<file path="config.mk">
export PLATFORM = ihp-sg13g2
export DESIGN_NAME = scc_pipe_ctrl_flat
export DESIGN_NICKNAME = d
export VERILOG_FILES = /design/src/rtl/scc_pipe_ctrl_if.sv /design/src/rtl/scc_pipe_ctrl.sv /design/src/flat_wrapper.sv
export SDC_FILE = /design/constraint.sdc
export NUM_CORES = 1
export LEC_CHECK = 0
export ABC_AREA = 1
export BUFFER_PORTS_ARGS = -buffer_cell sg13g2_buf_1
export CORE_ASPECT_RATIO = 1.1
export CORE_MARGIN = 20
export CORE_UTILIZATION = 45
export CTS_BUF_LIST = sg13g2_buf_4
export CTS_CLUSTER_DIAMETER = 200
export DETAILED_ROUTE_END_ITERATION = 12
export GPL_TIMING_DRIVEN = 0
export PLACE_DENSITY_LB_ADDON = 0.05
export SLEW_MARGIN = 20
export SYNTH_ARGS = -nofsm -noshare
export SYNTH_HDL_FRONTEND = slang
export SYNTH_SLANG_ARGS = --single-unit
</file>
<file path="constraint.sdc">
create_clock -name clk -period 2.1 [get_ports clk]
set_input_delay 0 -clock clk [delete_from_list [all_inputs] [get_ports clk]]
set_output_delay 0 -clock clk [all_outputs]
set_load 0.05 [all_outputs]
</file>
<file path="src/rtl/scc_pipe_ctrl_if.sv">
// Purpose: handshake/control bundle between the SCC pipeline datapath and
//          scc_pipe_ctrl.
// Signals:
//   datapath -> controller: id_valid, id_instr[31:0], ex_valid, ex_is_load,
//                           ex_dest[2:0], br_taken, resume
//   controller -> datapath: pc_en, pc_sel_br, if_id_en, if_id_flush,
//                           id_ex_bubble, halted, stall_cnt, flush_cnt
// Modports: master = datapath side, slave = controller side.
interface scc_pipe_ctrl_if #(
  parameter int unsigned CNT_W = 16
);
  logic             id_valid;
  logic [31:0]      id_instr;
  logic             ex_valid;
  logic             ex_is_load;
  logic [2:0]       ex_dest;
  logic             br_taken;
  logic             resume;

  logic             pc_en;
  logic             pc_sel_br;
  logic             if_id_en;
  logic             if_id_flush;
  logic             id_ex_bubble;
  logic             halted;
  logic [CNT_W-1:0] stall_cnt;
  logic [CNT_W-1:0] flush_cnt;

  modport master (
    output id_valid, id_instr, ex_valid, ex_is_load, ex_dest, br_taken, resume,
    input  pc_en, pc_sel_br, if_id_en, if_id_flush, id_ex_bubble, halted,
           stall_cnt, flush_cnt
  );

  modport slave (
    input  id_valid, id_instr, ex_valid, ex_is_load, ex_dest, br_taken, resume,
    output pc_en, pc_sel_br, if_id_en, if_id_flush, id_ex_bubble, halted,
           stall_cnt, flush_cnt
  );
endinterface

</file>
<file path="src/rtl/scc_pipe_ctrl.sv">
// Purpose: pipeline controller for the SCC IF->ID->EX datapath. Decodes the
//          register-read set of the IF/ID instruction, detects load-use
//          hazards against EX, and sequences stalls, branch flushes and the
//          HALT drain/resume through fetch/latch/bubble enables. Keeps
//          saturating stall and flush counters.
// Ports:
//   clk  - system clock, rising edge
//   rst  - asynchronous active-high reset
//   bus  - scc_pipe_ctrl_if.slave (decode/EX status in, pipeline enables,
//          halted flag and perf counters out)
// Pipeline enables are combinational from state and inputs; counters and
// FSM state are registered.
module scc_pipe_ctrl #(
  parameter int unsigned DRAIN_CYCLES = 3,
  parameter int unsigned CNT_W        = 16
) (
  input  logic           clk,
  input  logic           rst,
  scc_pipe_ctrl_if.slave bus
);

  localparam int unsigned DW = (DRAIN_CYCLES > 1) ? $clog2(DRAIN_CYCLES) : 1;

  localparam logic [1:0] S_RUN    = 2'd0;
  localparam logic [1:0] S_DRAIN  = 2'd1;
  localparam logic [1:0] S_HALTED = 2'd2;

  localparam logic [DW-1:0]    DRAIN_LOAD = DW'(DRAIN_CYCLES - 1);
  localparam logic [CNT_W-1:0] CNT_MAX    = '1;

  logic [1:0]       r_state;
  logic [1:0]       w_state_nxt;
  logic [DW-1:0]    r_drain;
  logic [DW-1:0]    w_drain_nxt;
  logic [CNT_W-1:0] r_stall_cnt;
  logic [CNT_W-1:0] r_flush_cnt;

  logic [2:0] w_ra;
  logic [2:0] w_rb;
  logic [2:0] w_rc;
  logic       w_rd_a;
  logic       w_rd_b;
  logic       w_rd_c;
  logic       w_is_halt;
  logic       w_hazard;
  logic       w_take;
  logic       w_halt_id;

  logic w_pc_en;
  logic w_pc_sel_br;
  logic w_if_id_en;
  logic w_if_id_flush;
  logic w_id_ex_bubble;
  logic w_halted;
  logic w_stall_inc;
  logic w_flush_inc;

  // Immediate/low field bits do not affect hazard detection.
  logic w_unused_instr;
  assign w_unused_instr = ^bus.id_instr[15:0];

  assign w_ra = bus.id_instr[21:19];
  assign w_rb = bus.id_instr[18:16];
  assign w_rc = bus.id_instr[24:22];

  // Register-read set of the instruction in IF/ID.
  always_comb begin
    w_rd_a    = 1'b0;
    w_rd_b    = 1'b0;
    w_rd_c    = 1'b0;
    w_is_halt = 1'b0;
    case (bus.id_instr[31:30])
      2'b00: w_rd_a = (bus.id_instr[29:26] != 4'b0000);
      2'b01: begin
        w_rd_a = 1'b1;
        w_rd_b = (bus.id_instr[29:25] != 5'b10110);
      end
      2'b10: begin
        w_rd_a = 1'b1;
        w_rd_c = bus.id_instr[25];
      end
      default: begin
        w_rd_a    = (bus.id_instr[28:25] == 4'b0010);
        w_is_halt = bus.id_instr[28] & ~bus.id_instr[27];
      end
    endcase
  end

  assign w_hazard = bus.id_valid & bus.ex_valid & bus.ex_is_load &
                    ((w_rd_a & (w_ra == bus.ex_dest)) |
                     (w_rd_b & (w_rb == bus.ex_dest)) |
                     (w_rd_c & (w_rc == bus.ex_dest)));
  assign w_take    = bus.ex_valid & bus.br_taken;
  assign w_halt_id = bus.id_valid & w_is_halt;

  // State register and drain counter.
  always_ff @(posedge clk or posedge rst) begin
    if (rst) begin
      r_state <= S_RUN;
      r_drain <= '0;
    end else begin
      r_state <= w_state_nxt;
      r_drain <= w_drain_nxt;
    end
  end

  // Next state and pipeline enables; reset forces a flushed, frozen front end.
  always_comb begin
    w_state_nxt    = r_state;
    w_drain_nxt    = r_drain;
    w_pc_en        = 1'b0;
    w_pc_sel_br    = 1'b0;
    w_if_id_en     = 1'b0;
    w_if_id_flush  = 1'b0;
    w_id_ex_bubble = 1'b1;
    w_halted       = 1'b0;
    w_stall_inc    = 1'b0;
    w_flush_inc    = 1'b0;
    case (r_state)
      S_RUN: begin
        if (w_take) begin
          w_pc_en       = 1'b1;
          w_pc_sel_br   = 1'b1;
          w_if_id_en    = 1'b1;
          w_if_id_flush = 1'b1;
          w_flush_inc   = 1'b1;
        end else if (w_hazard) begin
          w_stall_inc = 1'b1;
        end else if (w_halt_id) begin
          w_drain_nxt = DRAIN_LOAD;
          w_state_nxt = S_DRAIN;
        end else begin
          w_pc_en        = 1'b1;
          w_if_id_en     = 1'b1;
          w_id_ex_bubble = 1'b0;
        end
      end
      S_DRAIN: begin
        // A branch resolving during drain means the HALT was on a wrong path.
        if (w_take) begin
          w_pc_en       = 1'b1;
          w_pc_sel_br   = 1'b1;
          w_if_id_en    = 1'b1;
          w_if_id_flush = 1'b1;
          w_flush_inc   = 1'b1;
          w_drain_nxt   = '0;
          w_state_nxt   = S_RUN;
        end else if (r_drain == '0) begin
          w_state_nxt = S_HALTED;
        end else begin
          w_drain_nxt = r_drain - DW'(1);
        end
      end
      S_HALTED: begin
        w_halted = 1'b1;
        // PC already points past HALT; drop the HALT held in IF/ID.
        if (bus.resume) begin
          w_pc_en       = 1'b1;
          w_if_id_flush = 1'b1;
          w_state_nxt   = S_RUN;
        end
      end
      default: w_state_nxt = S_RUN;
    endcase
    if (rst) begin
      w_pc_en        = 1'b0;
      w_pc_sel_br    = 1'b0;
      w_if_id_en     = 1'b0;
      w_if_id_flush  = 1'b1;
      w_id_ex_bubble = 1'b1;
      w_halted       = 1'b0;
      w_stall_inc    = 1'b0;
      w_flush_inc    = 1'b0;
    end
  end

  // Saturating performance counters.
  always_ff @(posedge clk or posedge rst) begin
    if (rst) begin
      r_stall_cnt <= '0;
      r_flush_cnt <= '0;
    end else begin
      if (w_stall_inc && (r_stall_cnt != CNT_MAX)) begin
        r_stall_cnt <= r_stall_cnt + CNT_W'(1);
      end
      if (w_flush_inc && (r_flush_cnt != CNT_MAX)) begin
        r_flush_cnt <= r_flush_cnt + CNT_W'(1);
      end
    end
  end

  assign bus.pc_en        = w_pc_en;
  assign bus.pc_sel_br    = w_pc_sel_br;
  assign bus.if_id_en     = w_if_id_en;
  assign bus.if_id_flush  = w_if_id_flush;
  assign bus.id_ex_bubble = w_id_ex_bubble;
  assign bus.halted       = w_halted;
  assign bus.stall_cnt    = r_stall_cnt;
  assign bus.flush_cnt    = r_flush_cnt;

endmodule
</file>
<file path="src/flat_wrapper.sv">
// flat-port wrapper written by rule: the top's interface ports become plain ports
module scc_pipe_ctrl_flat 
#(
  parameter int unsigned DRAIN_CYCLES = 3,
  parameter int unsigned CNT_W        = 16
)
  (clk, rst, bus_id_valid, bus_id_instr, bus_ex_valid, bus_ex_is_load, bus_ex_dest, bus_br_taken, bus_resume, bus_pc_en, bus_pc_sel_br, bus_if_id_en, bus_if_id_flush, bus_id_ex_bubble, bus_halted, bus_stall_cnt, bus_flush_cnt);
  scc_pipe_ctrl_if #(.CNT_W(CNT_W)) bus_i ();
  input  logic clk;
  input  logic rst;
  input wire logic [$bits(bus_i.id_valid)-1:0] bus_id_valid;
  input wire logic [$bits(bus_i.id_instr)-1:0] bus_id_instr;
  input wire logic [$bits(bus_i.ex_valid)-1:0] bus_ex_valid;
  input wire logic [$bits(bus_i.ex_is_load)-1:0] bus_ex_is_load;
  input wire logic [$bits(bus_i.ex_dest)-1:0] bus_ex_dest;
  input wire logic [$bits(bus_i.br_taken)-1:0] bus_br_taken;
  input wire logic [$bits(bus_i.resume)-1:0] bus_resume;
  output wire logic [$bits(bus_i.pc_en)-1:0] bus_pc_en;
  output wire logic [$bits(bus_i.pc_sel_br)-1:0] bus_pc_sel_br;
  output wire logic [$bits(bus_i.if_id_en)-1:0] bus_if_id_en;
  output wire logic [$bits(bus_i.if_id_flush)-1:0] bus_if_id_flush;
  output wire logic [$bits(bus_i.id_ex_bubble)-1:0] bus_id_ex_bubble;
  output wire logic [$bits(bus_i.halted)-1:0] bus_halted;
  output wire logic [$bits(bus_i.stall_cnt)-1:0] bus_stall_cnt;
  output wire logic [$bits(bus_i.flush_cnt)-1:0] bus_flush_cnt;
  assign bus_i.id_valid = bus_id_valid;
  assign bus_i.id_instr = bus_id_instr;
  assign bus_i.ex_valid = bus_ex_valid;
  assign bus_i.ex_is_load = bus_ex_is_load;
  assign bus_i.ex_dest = bus_ex_dest;
  assign bus_i.br_taken = bus_br_taken;
  assign bus_i.resume = bus_resume;
  assign bus_pc_en = bus_i.pc_en;
  assign bus_pc_sel_br = bus_i.pc_sel_br;
  assign bus_if_id_en = bus_i.if_id_en;
  assign bus_if_id_flush = bus_i.if_id_flush;
  assign bus_id_ex_bubble = bus_i.id_ex_bubble;
  assign bus_halted = bus_i.halted;
  assign bus_stall_cnt = bus_i.stall_cnt;
  assign bus_flush_cnt = bus_i.flush_cnt;
  scc_pipe_ctrl #(.DRAIN_CYCLES(DRAIN_CYCLES), .CNT_W(CNT_W)) u_core (.clk(clk), .rst(rst), .bus(bus_i));
endmodule
</file>
-- After elaboration in Yosys (flattened, before gate mapping)
Index checks and enable logic that the tools add are counted.
W data, S select, Z words.
- bits in registers: 36
- bits of input ports: 42
- logic and storage cells: 89
- add/sub/neg operators: 3
- eq/ne operators: 17
- mux-type cells: 41
- bitwise gates (word level): 12
- reductions and logical operators: 12
- operators with widths (kind ; count):
    $add A16 B1 Y16 const B ; 2
    $ne A16 B16 Y1 const B ; 2
    $mux W1 ; 24
    $mux W2 ; 11
    $reduce_and A5 Y1 ; 2
    $and A1 B1 Y1 ; 9
    $eq A3 B3 Y1 ; 3
    $logic_not A2 Y1 ; 3
    $ne A2 B2 Y1 const B ; 3
    $pmux W1 S2 ; 3
    $pmux W2 S3 ; 1
    $ne A5 B5 Y1 const B ; 1
    $eq A2 B1 Y1 const B ; 2
    $eq A2 B2 Y1 const B ; 2
    $eq A4 B2 Y1 const B ; 1
    $pmux W2 S2 ; 1
    $reduce_bool A4 Y1 ; 1
    $reduce_or A2 Y1 ; 2
    $ne A3 B1 Y1 const B ; 1
    $ne A3 B2 Y1 const B ; 1
    $pmux W1 S3 ; 1
    $reduce_or A3 Y1 ; 1
    $logic_and A1 B1 Y1 ; 2
    $ne A2 B1 Y1 const B ; 1
    4 further kinds ; 5

-- Longest topological paths before layout
Gate-level depths: netlist (run 1).
- depth after elaboration: 12
- depth in mapped cells: 12
- gate-level depth less buffers: 11

-- Worst setup path before layout (run 1)
OpenSTA, ideal clock, no wires.
- kind: reg-to-reg
- from: reg u_core.r_flush_cnt[0], in the netlist u_core.bus.flush_cnt[0]
- to: reg u_core.r_flush_cnt[4], in the netlist u_core.bus.flush_cnt[4]
- library setup time: 0.120 ns
- arrival: 1.704 ns
- slack: 0.276 ns
- cell stages (with the launch flop): 13
- buffers on the path: 2
- period minus slack after synthesis: 1.824 ns
- cell sequence: dfrbpq_1 nand2_2 nor3_2 nand4_1 nor3_2 nand3_1 nor3_2 nand3_1 buf_4 nand2_2 buf_8 nand2_1 nand2_1
- longest elaborated chain between the ends: 2
- ends and longest elaborated chain (element ; line ; text):
    start, declared ; scc_pipe_ctrl.sv:36 ; logic [CNT_W-1:0] r_flush_cnt;
    start signal, assigned ; scc_pipe_ctrl.sv:187 ; r_flush_cnt <= r_flush_cnt + CNT_W'(1);
    parallel branches: the longest is 2 deep, another holds $add A16 B1 Y16 ; n/a ;
Parallel ways; which one is timed is not known.
A chain may end at the register's enable or synchronous reset.

-- Worst setup path after layout (run 1)
- from: reg u_core.r_flush_cnt[0], in the netlist u_core.bus.flush_cnt[0]
- to: reg u_core.r_flush_cnt[0], in the netlist u_core.bus.flush_cnt[0]
The elaborated chain is that of the path after synthesis.

==> metrics, run 1 <==
root buffer cell buf_4; Pint ~1.3 mW; DR WL Metal3 around 3500 um; max-slew violation count 0; global-route wire length before repair 12800 um; DRT Pass-1 Iters 4; endpoints failing setup 0; die area 18200 um^2; sequential share of power 59.3%; DRC Markers 0; clk buf depth 2; Worst-Margin Slew about 0.26 ns; number of I/O port buffers 63; switching power 0.500 mW; Period minus WS final 1.91 ns; Ports 80; final worst-path cycle share about 91%; max-fanout violation count 0; final hold violation count 0; Hold WC Path Type input pin to flip-flop; pre-CTS setup slack 0.00684 ns; Setup Crit Path Kind flip-flop to flip-flop; Ys Warns 1; Cell Rows 25; overall routing resource usage 6.24%; Iter 0 DRT Violations 63; Clk pwr share 18.0%; die width 130 um; Switching Fraction 27.4%; Inserted Diodes 0; Clock Latency Late Sink roughly 0.22 ns; die height 139 um; unrepaired setup endpoints after global routing yes; initial antenna violation count 0; syn_nets 341; Startpoint Class flip-flop; clock-pin slew on the worst setup and hold paths about 0.04 ns; Metal4 GRT Util 0%; Slew HR 89.6%; Tap Cells 0; fraction of layout cells with a size suffix above 1 6.35%; Gate power share 22.7%; peak supply drop 6.25 mV; worst-path maximum fanout 8; synthesized flop and latch total 36; CTS Sinks 36; syn_area_per_cell 13.5 um^2; Seq/Total Area, Yosys 43.6%; cells after synthesis approximately 300; Metal4 WL post-DR 78 um; drt total wl 8020 um; Metal3 usage 9.79%; layout net count 434; GRT overflow 0; Starting Density a little under half; leakage approximately 240 nW; Pwr Total between 1.5 and 2 mW; Layout area overhead 19.1%; wire per inst 20.4 um; Setup crit end kind flip-flop; GRT Max-Usage Layer Metal2; core area around 8500 um^2; ANT nets after route 0; CTS tree done; cell area power density 378 nW/um^2; HPWL Detailed around 6400 um; outcome finished clean; vias per cell 5.31; DR vias between 2000 and 2500; routability cong. around 0.53; Metal2 WL 4420 um; Max Freq 0.523 GHz; GR Layer Usage Metal2 between 10% and 20%; largest net degree at the start of global routing 9; fin worst setup slack roughly 0.19 ns; Max H-tree Level 3; CTS buffer count 9; CP arrival 2.02 ns; worst-case clock skew between 0.004 and 0.005 ns; Worst EP required 2.20 ns; post-synthesis cell type count 24; Max Cap Viol 0; vias in the first global route 2165; mapped cell area 4050 um^2
[state kept, by name, indices dropped and copies added (netlist names)]
register,flops
u_core.bus.flush_cnt,16
u_core.bus.stall_cnt,16
u_core.r_drain,2
u_core.r_state,2
[layer usage]
layer	share of wire (%)	up-vias
Metal1	-	1189
Metal2	55	886
Metal3	44	16
Metal4	0.97	0
Metal5	0	-
[cells in the final DEF, fill, tap and decap left out, drive strengths merged, types with 2 or more instances in the layout]
cell type  Yosys  final
o21ai          7      7
and3           2      2
xor2           8      8
buf            8     98
nand2b         6      6
nand3         41     41
a21oi          8      8
nor2b         10     10
xnor2         10     10
nor2          19     19
dfrbpq        36     36
nor3          13     13
nand4         12     12
nand3b         2      2
inv           37     41
nand2         78     78
[power groups by stage]
stage | combinational (mW) | sequential, mW | clock [mW]
floorplan | 0.234 | 1.17 | 0
global placement | 0.404 | 1.09 | 0
detailed placement | 0.415 | 1.09 | 0
CTS | 0.419 | 1.08 | 0.340
global route | 0.455 | 1.09 | 0.365
finish | 0.414 | 1.08 | 0.327
[area by class of cell]
class                      instances  area (um^2)
buffer                             8         90.7
clock buffer                       9          131
clock inverter                     4         21.8
fill                             536         3710
inverter                          37          201
multi-input combinational        218         2000
sequential                        36         1760
timing repair buffer              82          613
[critical path, cell delays in order, from the launching register on]
cell      delay (ns)
dfrbpq_1        0.24
nand2_2         0.09
nor3_2          0.16
nand4_1         0.19
nor3_2          0.18
nand3_1         0.12
buf_4           0.10
nor3_2          0.13
nand3_1         0.10
buf_4           0.11
nand2_2         0.07
buf_8           0.09
buf_2           0.12
nand2_1         0.06
nand2_1         0.04
[kinds of logic after synthesis]
family                 synth area share, %
AND/OR/NAND/NOR                       39.1
buffers and inverters                 7.22
flip-flops                            43.6
XOR/XNOR                              6.46
AO/OA/AOI/OAI                         3.63
[cell usage after synthesis]
library cell / n / share of area (%)
nand2_1: 75 / 13
nand3_1: 41 / 9.2
inv_1: 37 / 5.0
dfrbpq_1: 36 / 44
nor2_1: 18 / 3.2
nand4_1: 12 / 3.2
nor2b_1: 10 / 2.2
xnor2_1: 10 / 3.6
a21oi_1: 8 / 1.8
nor3_1: 8 / 1.8
xor2_1: 8 / 2.9
o21ai_1: 7 / 1.6
nand2b_1: 6 / 1.3
nor3_2: 5 / 2.0
buf_1: 4 / 0.72
nand2_2: 3 / 0.81
and3_1: 2 / 0.63
buf_4: 2 / 0.72
nand3b_1: 2 / 0.63
a22oi_1: 1 / 0.27
buf_2: 1 / 0.22
buf_8: 1 / 0.58
nor2_2: 1 / 0.27
nor4_1: 1 / 0.27
[worst paths after layout]
check                      cells past startpoint                  endpoint                startpoint  slack (ns)
min in group asynchronous                      3   u_core.bus.stall_cnt[7]                       rst        0.20
setup / recovery                              14   u_core.bus.flush_cnt[0]   u_core.bus.flush_cnt[0]        0.19
setup reg to reg                              14   u_core.bus.flush_cnt[0]   u_core.bus.flush_cnt[0]        0.19
hold / removal                                 4  u_core.bus.flush_cnt[10]                       rst        0.09
hold reg to reg                                2  u_core.bus.stall_cnt[11]  u_core.bus.stall_cnt[11]        0.30
max in group asynchronous                      5  u_core.bus.stall_cnt[12]                       rst        1.34
[metrics by stage]
step	setup TNS [ns]	area [um^2]	hold slack (ns)	util [%]	instances
2_1_floorplan	0	4050	0.122	-	299
3_3_place_gp	0	4500	0.237	52.8	362
3_5_place_dp	0	4600	0.249	54.0	376
4_1_cts	0	4780	0.0868	56.1	391
5_1_grt	-0.0526	4820	0.0890	56.5	394
6_report	0	4820	0.0853	56.5	394
[repair_timing]
item | in CTS | in global routing
endpoints found under the hold margin | 1 | 0
setup buffers | 1 | 3
resized for setup | 0 | 2
cloned | 0 | 0
pin swaps | 1 | 3
hold buffers | 1 | 0
endpoints found under the setup margin | 1 | 18
(Power assumes the default switching activity.)
==> run 2, diff against run 1 <==
CORE_UTILIZATION = 53   (was 45)
PLACE_DENSITY = 0.83   (was unset)
PLACE_DENSITY_LB_ADDON = unset   (was 0.05)
==> metrics, run 2 (synthesis results as in run 1) <==
outcome finished clean; drt total wl 7830 um (-2.4%); largest net degree at the start of global routing 9 (unchanged); Gate power share 22.7% (about the same); HPWL Detailed 6170 um (-2.8%); leakage 169 nW (-29%); Max Cap Viol 0 (unchanged); routability cong. 0.591 (+12%); Min-Delay Path Depth 4 (unchanged); die width 123 um (-5.4%); Metal2 WL 4110 um (-7.2%); peak supply drop 5.75 mV (-8.0%); Period minus WS final 1.91 ns (-0.00531 ns); root buffer cell buf_4; final hold violation count 0 (unchanged); Placed Area 4600 um^2 (unchanged); worst-case clock skew 0.00501 ns (+0.000724 ns); core area 7220 um^2 (-15%); layout net count 436 (+0.46%); clk buf depth 2 (unchanged); Setup crit end kind flip-flop; min-delay src rst; hold path endpoint u_core.bus.flush_cnt[11]; Max H-tree Level 3 (unchanged); die area 16200 um^2 (-11%); DRC Markers 0 (unchanged); CTS tree done; CTS buffer count 9 (unchanged); ANT nets after route 0 (unchanged); Switching Fraction 27.2% (-0.20 points); max-slew violation count 0 (unchanged); CP arrival 2.01 ns (about the same); Worst-Margin Slew 0.270 ns (+0.00903 ns); number of I/O port buffers 63 (unchanged); FILL cells 380 (-29%); unrepaired setup endpoints after global routing no; Tap Cells 0 (unchanged); GRT overflow 0 (unchanged); wire per inst 19.8 um (-2.9%); Clock Latency Late Sink 0.22 ns (about the same); switching power 0.495 mW (-0.98%); Iter 0 DRT Violations 106 (+68%); sequential share of power 59.6% (+0.3 points); DR vias 2117 (+1.2%); Sum Neg Setup Slack 0 ns (unchanged); final worst-path cycle share 90.8% (-0.25 points); reg2reg end u_core.bus.flush_cnt[2]; fraction of layout cells with a size suffix above 1 6.06% (-0.28 points); FF-to-FF setup slack 0.19 ns (about the same); Startpoint Class flip-flop; CTS Sinks 36 (unchanged); worst r2r path cells 13 (-1); Slew HR 89.2% (-0.36 points); vias in the first global route 2213 (+2.2%); clock-pin slew on the worst setup and hold paths 0.04 ns (about the same); Setup Crit Path Kind flip-flop to flip-flop; Clk pwr share 17.7% (-0.3 points); DRT Pass-1 Iters 4 (unchanged); Hold WC Path Type input pin to flip-flop; vias per cell 5.35 (+0.73%); commonest non-fill, non-tap cells in the layout buf_1 (86), nand2_1 (75), nand3_1 (41), inv_1 (41), dfrbpq_1 (36); DR WL Metal3 3550 um (+0.85%); worst-path maximum fanout 8 (unchanged); area occupied by multi-input gates 2000 um^2 (unchanged); Metal4 WL post-DR 175 um (+120%); RR Startpoint u_core.bus.flush_cnt[1]; endpoints failing setup 0 (unchanged); overall routing resource usage 6.71% (+0.47 points); cell area power density 377 nW/um^2 (-0.40%); Starting Density 56.0% (+8.6 points); global-route wire length before repair 12600 um (-1.6%); Pint 1.32 mW (about the same); max-fanout violation count 0 (unchanged); most common cell after layout, fill and taps aside buf_1; Inserted Diodes 0 (unchanged); post-route cell area 4830 um^2 (+0.15%); Storage cell area 1760 um^2 (unchanged); Max Freq 0.524 GHz (+0.28%); Ports 80 (unchanged); Layout area overhead 19.3%; Worst EP required 2.20 ns (about the same); Cell Rows 23 (-8.0%); initial antenna violation count 0 (unchanged); die height 132 um (-5.6%)
[run 2: changes by cell type in the layout (fill, tap and decap cells not counted)]
cell	change
buf_1	+3
buf_4	-1
[run 2: power by group through the flow]
| stage | Clock [mW] | Combinational (mW) | Sequential, mW |
|---|---|---|---|
| 2_1_floorplan | 0 | 0.234 | 1.17 |
| 3_3_place_gp | 0 | 0.400 | 1.09 |
| 3_5_place_dp | 0 | 0.412 | 1.10 |
| 4_1_cts | 0.333 | 0.414 | 1.08 |
| 5_1_grt | 0.359 | 0.455 | 1.09 |
| 6_report | 0.322 | 0.412 | 1.08 |
[run 2: cell type report]
| type | instances | area share [%] |
|---|---|---|
| timing repair buffer | 84 | 12.9 |
| inverter | 37 | 4.17 |
| sequential | 36 | 36.5 |
| multi-input combinational | 218 | 41.4 |
| buffer | 8 | 1.88 |
| clock inverter | 4 | 0.451 |
| clock buffer | 9 | 2.71 |
[run 2: critical path: stages, from the launching register on]
cell,delay [ns]
dfrbpq_1,0.23
nand2_2,0.10
nor3_2,0.15
nand4_1,0.19
nor3_2,0.15
nand3_1,0.19
nor3_2,0.17
nand3_1,0.11
buf_4,0.11
nand2_2,0.07
buf_8,0.09
buf_2,0.12
nand2_1,0.06
nand2_1,0.03
[run 2: worst max path at each step]
stage	start	depth (start not counted)	end	slack, ns
2_1_floorplan	u_core.bus.flush_cnt[0]	12	u_core.bus.flush_cnt[4]	0.28
3_3_place_gp	rst	7	u_core.bus.stall_cnt[10]	0.21
3_5_place_dp	u_core.bus.flush_cnt[0]	13	u_core.bus.flush_cnt[9]	0.02
4_1_cts	u_core.bus.flush_cnt[0]	13	u_core.bus.flush_cnt[9]	0.07
5_1_grt	u_core.bus.flush_cnt[0]	13	u_core.bus.flush_cnt[3]	0.03
6_report	u_core.bus.flush_cnt[1]	13	u_core.bus.flush_cnt[2]	0.19
[run 2: stage by stage]
stage          setup slack (ns)  hold WS, ns  cells  power [mW]  util [%]
3_5_place_dp             0.0238        0.247    376        1.51      63.8
4_1_cts                  0.0655       0.0745    391        1.83      66.2
6_report                  0.193       0.0777    396        1.82      66.9
2_1_floorplan             0.276        0.122    299        1.40         -
5_1_grt                  0.0343       0.0883    396        1.91      66.9
3_3_place_gp              0.211        0.233    362        1.49      62.4
[run 2: what timing repair did]
action	in CTS	in global routing
setup endpoints to repair	2	16
hold endpoints to repair	1	0
setup buffers	1	5
hold buffers	1	0
pin swaps	1	3
resized for setup	0	2
[run 2: layer usage]
layer   up-vias  part of all wire, %  GRT usage, %
Metal3       28                   45          10.8
Metal1     1185                    -             -
Metal4        0                  2.2             0
Metal2      904                   52          16.7
Metal5        -                    0             0
==> run 3, diff against run 2 <==
PLACE_DENSITY = 0.89   (was 0.83)
==> metrics, run 3 (synthesis results as in run 1) <==
Setup Crit Path Kind flip-flop to flip-flop; Crit path buffers/inverters 4 (+1); reg2reg end u_core.bus.flush_cnt[6]; FILL cells 375 (-1.3%); final hold violation count 0 (unchanged); hold path endpoint u_core.r_state[1]; die height 132 um (unchanged); cell area power density 380 nW/um^2 (+0.96%); outcome finished clean; DRT Pass-1 Iters 4 (unchanged); area occupied by multi-input gates 2000 um^2 (unchanged); Inserted Diodes 0 (unchanged); Slowest-stage cell, CP dfrbpq_1; most common cell after layout, fill and taps aside buf_1; Clock Latency Late Sink 0.22 ns (about the same); max-slew violation count 0 (unchanged); critical path's most frequent cell nor3_2; endpoints failing setup 0 (unchanged); overall routing resource usage 6.90% (+0.19 points); Hold WC Path Type input pin to flip-flop; worst r2r path cells 14 (+1); pre-CTS setup slack -0.0125 ns (-0.0363 ns); fraction of layout cells with a size suffix above 1 6.41% (+0.35 points); Worst EP required 2.20 ns (about the same); min-delay src bus_resume; core area 7220 um^2 (unchanged); Tap Cells 0 (unchanged); Worst-Margin Slew 0.266 ns (-0.00347 ns); Setup crit end kind flip-flop; number of I/O port buffers 63 (unchanged); DR vias 2192 (+3.5%); die area 16200 um^2 (unchanged); Top delay family on crit path simple AND/OR/NAND/NOR gates; crit-path max cell delay 0.24 ns (about the same); peak supply drop 6.11 mV (+6.2%); final worst-path cycle share 91.6% (+0.79 points); wire per inst 20.2 um (+2.1%); Slew HR 89.4% (+0.14 points); Period minus WS final 1.92 ns (+0.0165 ns); RR Startpoint u_core.bus.flush_cnt[0]; Iter 0 DRT Violations 112 (+5.7%); die width 123 um (unchanged); Startpoint Class flip-flop; leakage 172 nW (+2.1%); CTS Sinks 36 (unchanged); clk buf depth 2 (unchanged); CP cell instances nand2_2 -> nor3_2 -> nand4_1 -> nor3_2 -> nand3_1 -> buf_4 -> nor3_2 -> nand3_1 -> buf_4 -> nand2_2 -> buf_8 -> buf_2 -> nand2_1 -> nand2_1; Sum Neg Setup Slack 0 ns (unchanged); clock-pin slew on the worst setup and hold paths 0.04 ns (about the same); Max Freq 0.520 GHz (-0.86%); ANT nets after route 0 (unchanged); Starting Density 56.0% (unchanged); CP arrival 2.03 ns (+0.02 ns); cts hold-fix bufs 0 (-1); unrepaired setup endpoints after global routing no; vias per cell 5.62 (+5.1%); Ports 80 (unchanged); Storage cell area 1760 um^2 (unchanged); root buffer cell buf_4; DRC Markers 0 (unchanged); Min-Delay Path Depth 3 (-1); worst-case clock skew 0.00346 ns (-0.00155 ns); largest net degree at the start of global routing 9 (unchanged); CTS buffer count 9 (unchanged); fin worst setup slack 0.177 ns (-0.0165 ns); Max H-tree Level 3 (unchanged); Cell Rows 23 (unchanged); vias in the first global route 2147 (-3.0%); commonest non-fill, non-tap cells in the layout buf_1 (80), nand2_1 (75), nand3_1 (41), inv_1 (41), dfrbpq_1 (36); routability cong. 0.583 (-1.4%); HPWL Detailed 6400 um (+3.6%); worst-path maximum fanout 8 (unchanged); max-fanout violation count 0 (unchanged); Max Cap Viol 0 (unchanged); Layout area overhead 18.2%; FF-to-FF setup slack 0.18 ns (-0.02 ns); drt total wl 7880 um (+0.60%); initial antenna violation count 0 (unchanged); CTS tree done; global-route wire length before repair 12800 um (+0.96%); GRT overflow 0 (unchanged); layout net count 430 (-1.4%)
## run 3: cell types whose count changed in the layout (fill, tap and decap cells not counted)
cell / before / now
buf_1: 86 / 80
buf_4: 11 / 12
dlygate4sd3_1: 1 / 0
## run 3: tightest hold or removal path, stage by stage
cell      delay, ns
buf_1          0.06
nand3b_1       0.09
nand2b_1       0.06
## run 3: power breakdown
group          internal, mW  switching, mW
combinational         0.131          0.280
sequential             1.03         0.0572
clock                 0.163          0.159
total                  1.32          0.497
## run 3: metal layers
layer   routed length (um)  global-route usage (%)
Metal2                4120                    18.1
Metal5                   0                       0
Metal4                 218                  0.0291
Metal3                3540                    10.5
## run 3: layout make-up
| cell class | count | area share, % |
|---|---|---|
| plain buffers | 8 | 1.90 |
| clock buffers | 9 | 2.73 |
| clock inverters | 4 | 0.455 |
| inverters | 37 | 4.21 |
| multi-input cells | 218 | 41.8 |
| flip-flops and latches | 36 | 36.9 |
| repair buffers | 78 | 12.0 |
## run 3: worst max path at each step
| stage | depth (start not counted) | from | end | slack [ns] |
|---|---|---|---|---|
| after CTS | 13 | u_core.bus.flush_cnt[0] | u_core.bus.flush_cnt[6] | 0.07 |
| after global routing | 14 | u_core.bus.flush_cnt[0] | u_core.bus.flush_cnt[1] | 0.006 |
| after global placement | 7 | rst | u_core.bus.stall_cnt[3] | 0.21 |
| final | 14 | u_core.bus.flush_cnt[0] | u_core.bus.flush_cnt[6] | 0.18 |
| after detailed placement | 13 | u_core.bus.flush_cnt[0] | u_core.bus.flush_cnt[6] | -0.01 |
| after floorplan | 12 | u_core.bus.flush_cnt[0] | u_core.bus.flush_cnt[4] | 0.28 |
## run 3: repair_timing
action                     CTS  global route
pin swaps                    1             3
setup buffers                1             1
gates resized for setup      0             2
setup endpoints to repair    8            17
## run 3: per-stage QoR
stage               total power, mW  cell area (um^2)  cells  hold WS, ns  util [%]
finish                         1.82              4780    390       0.0215      66.2
global route                   1.90              4780    390       0.0162      66.2
CTS                            1.83              4760    389      0.00853      65.9
detailed placement             1.51              4600    375        0.245      63.7
global placement               1.49              4500    362        0.231      62.4
floorplan                      1.40              4050    299        0.122         -
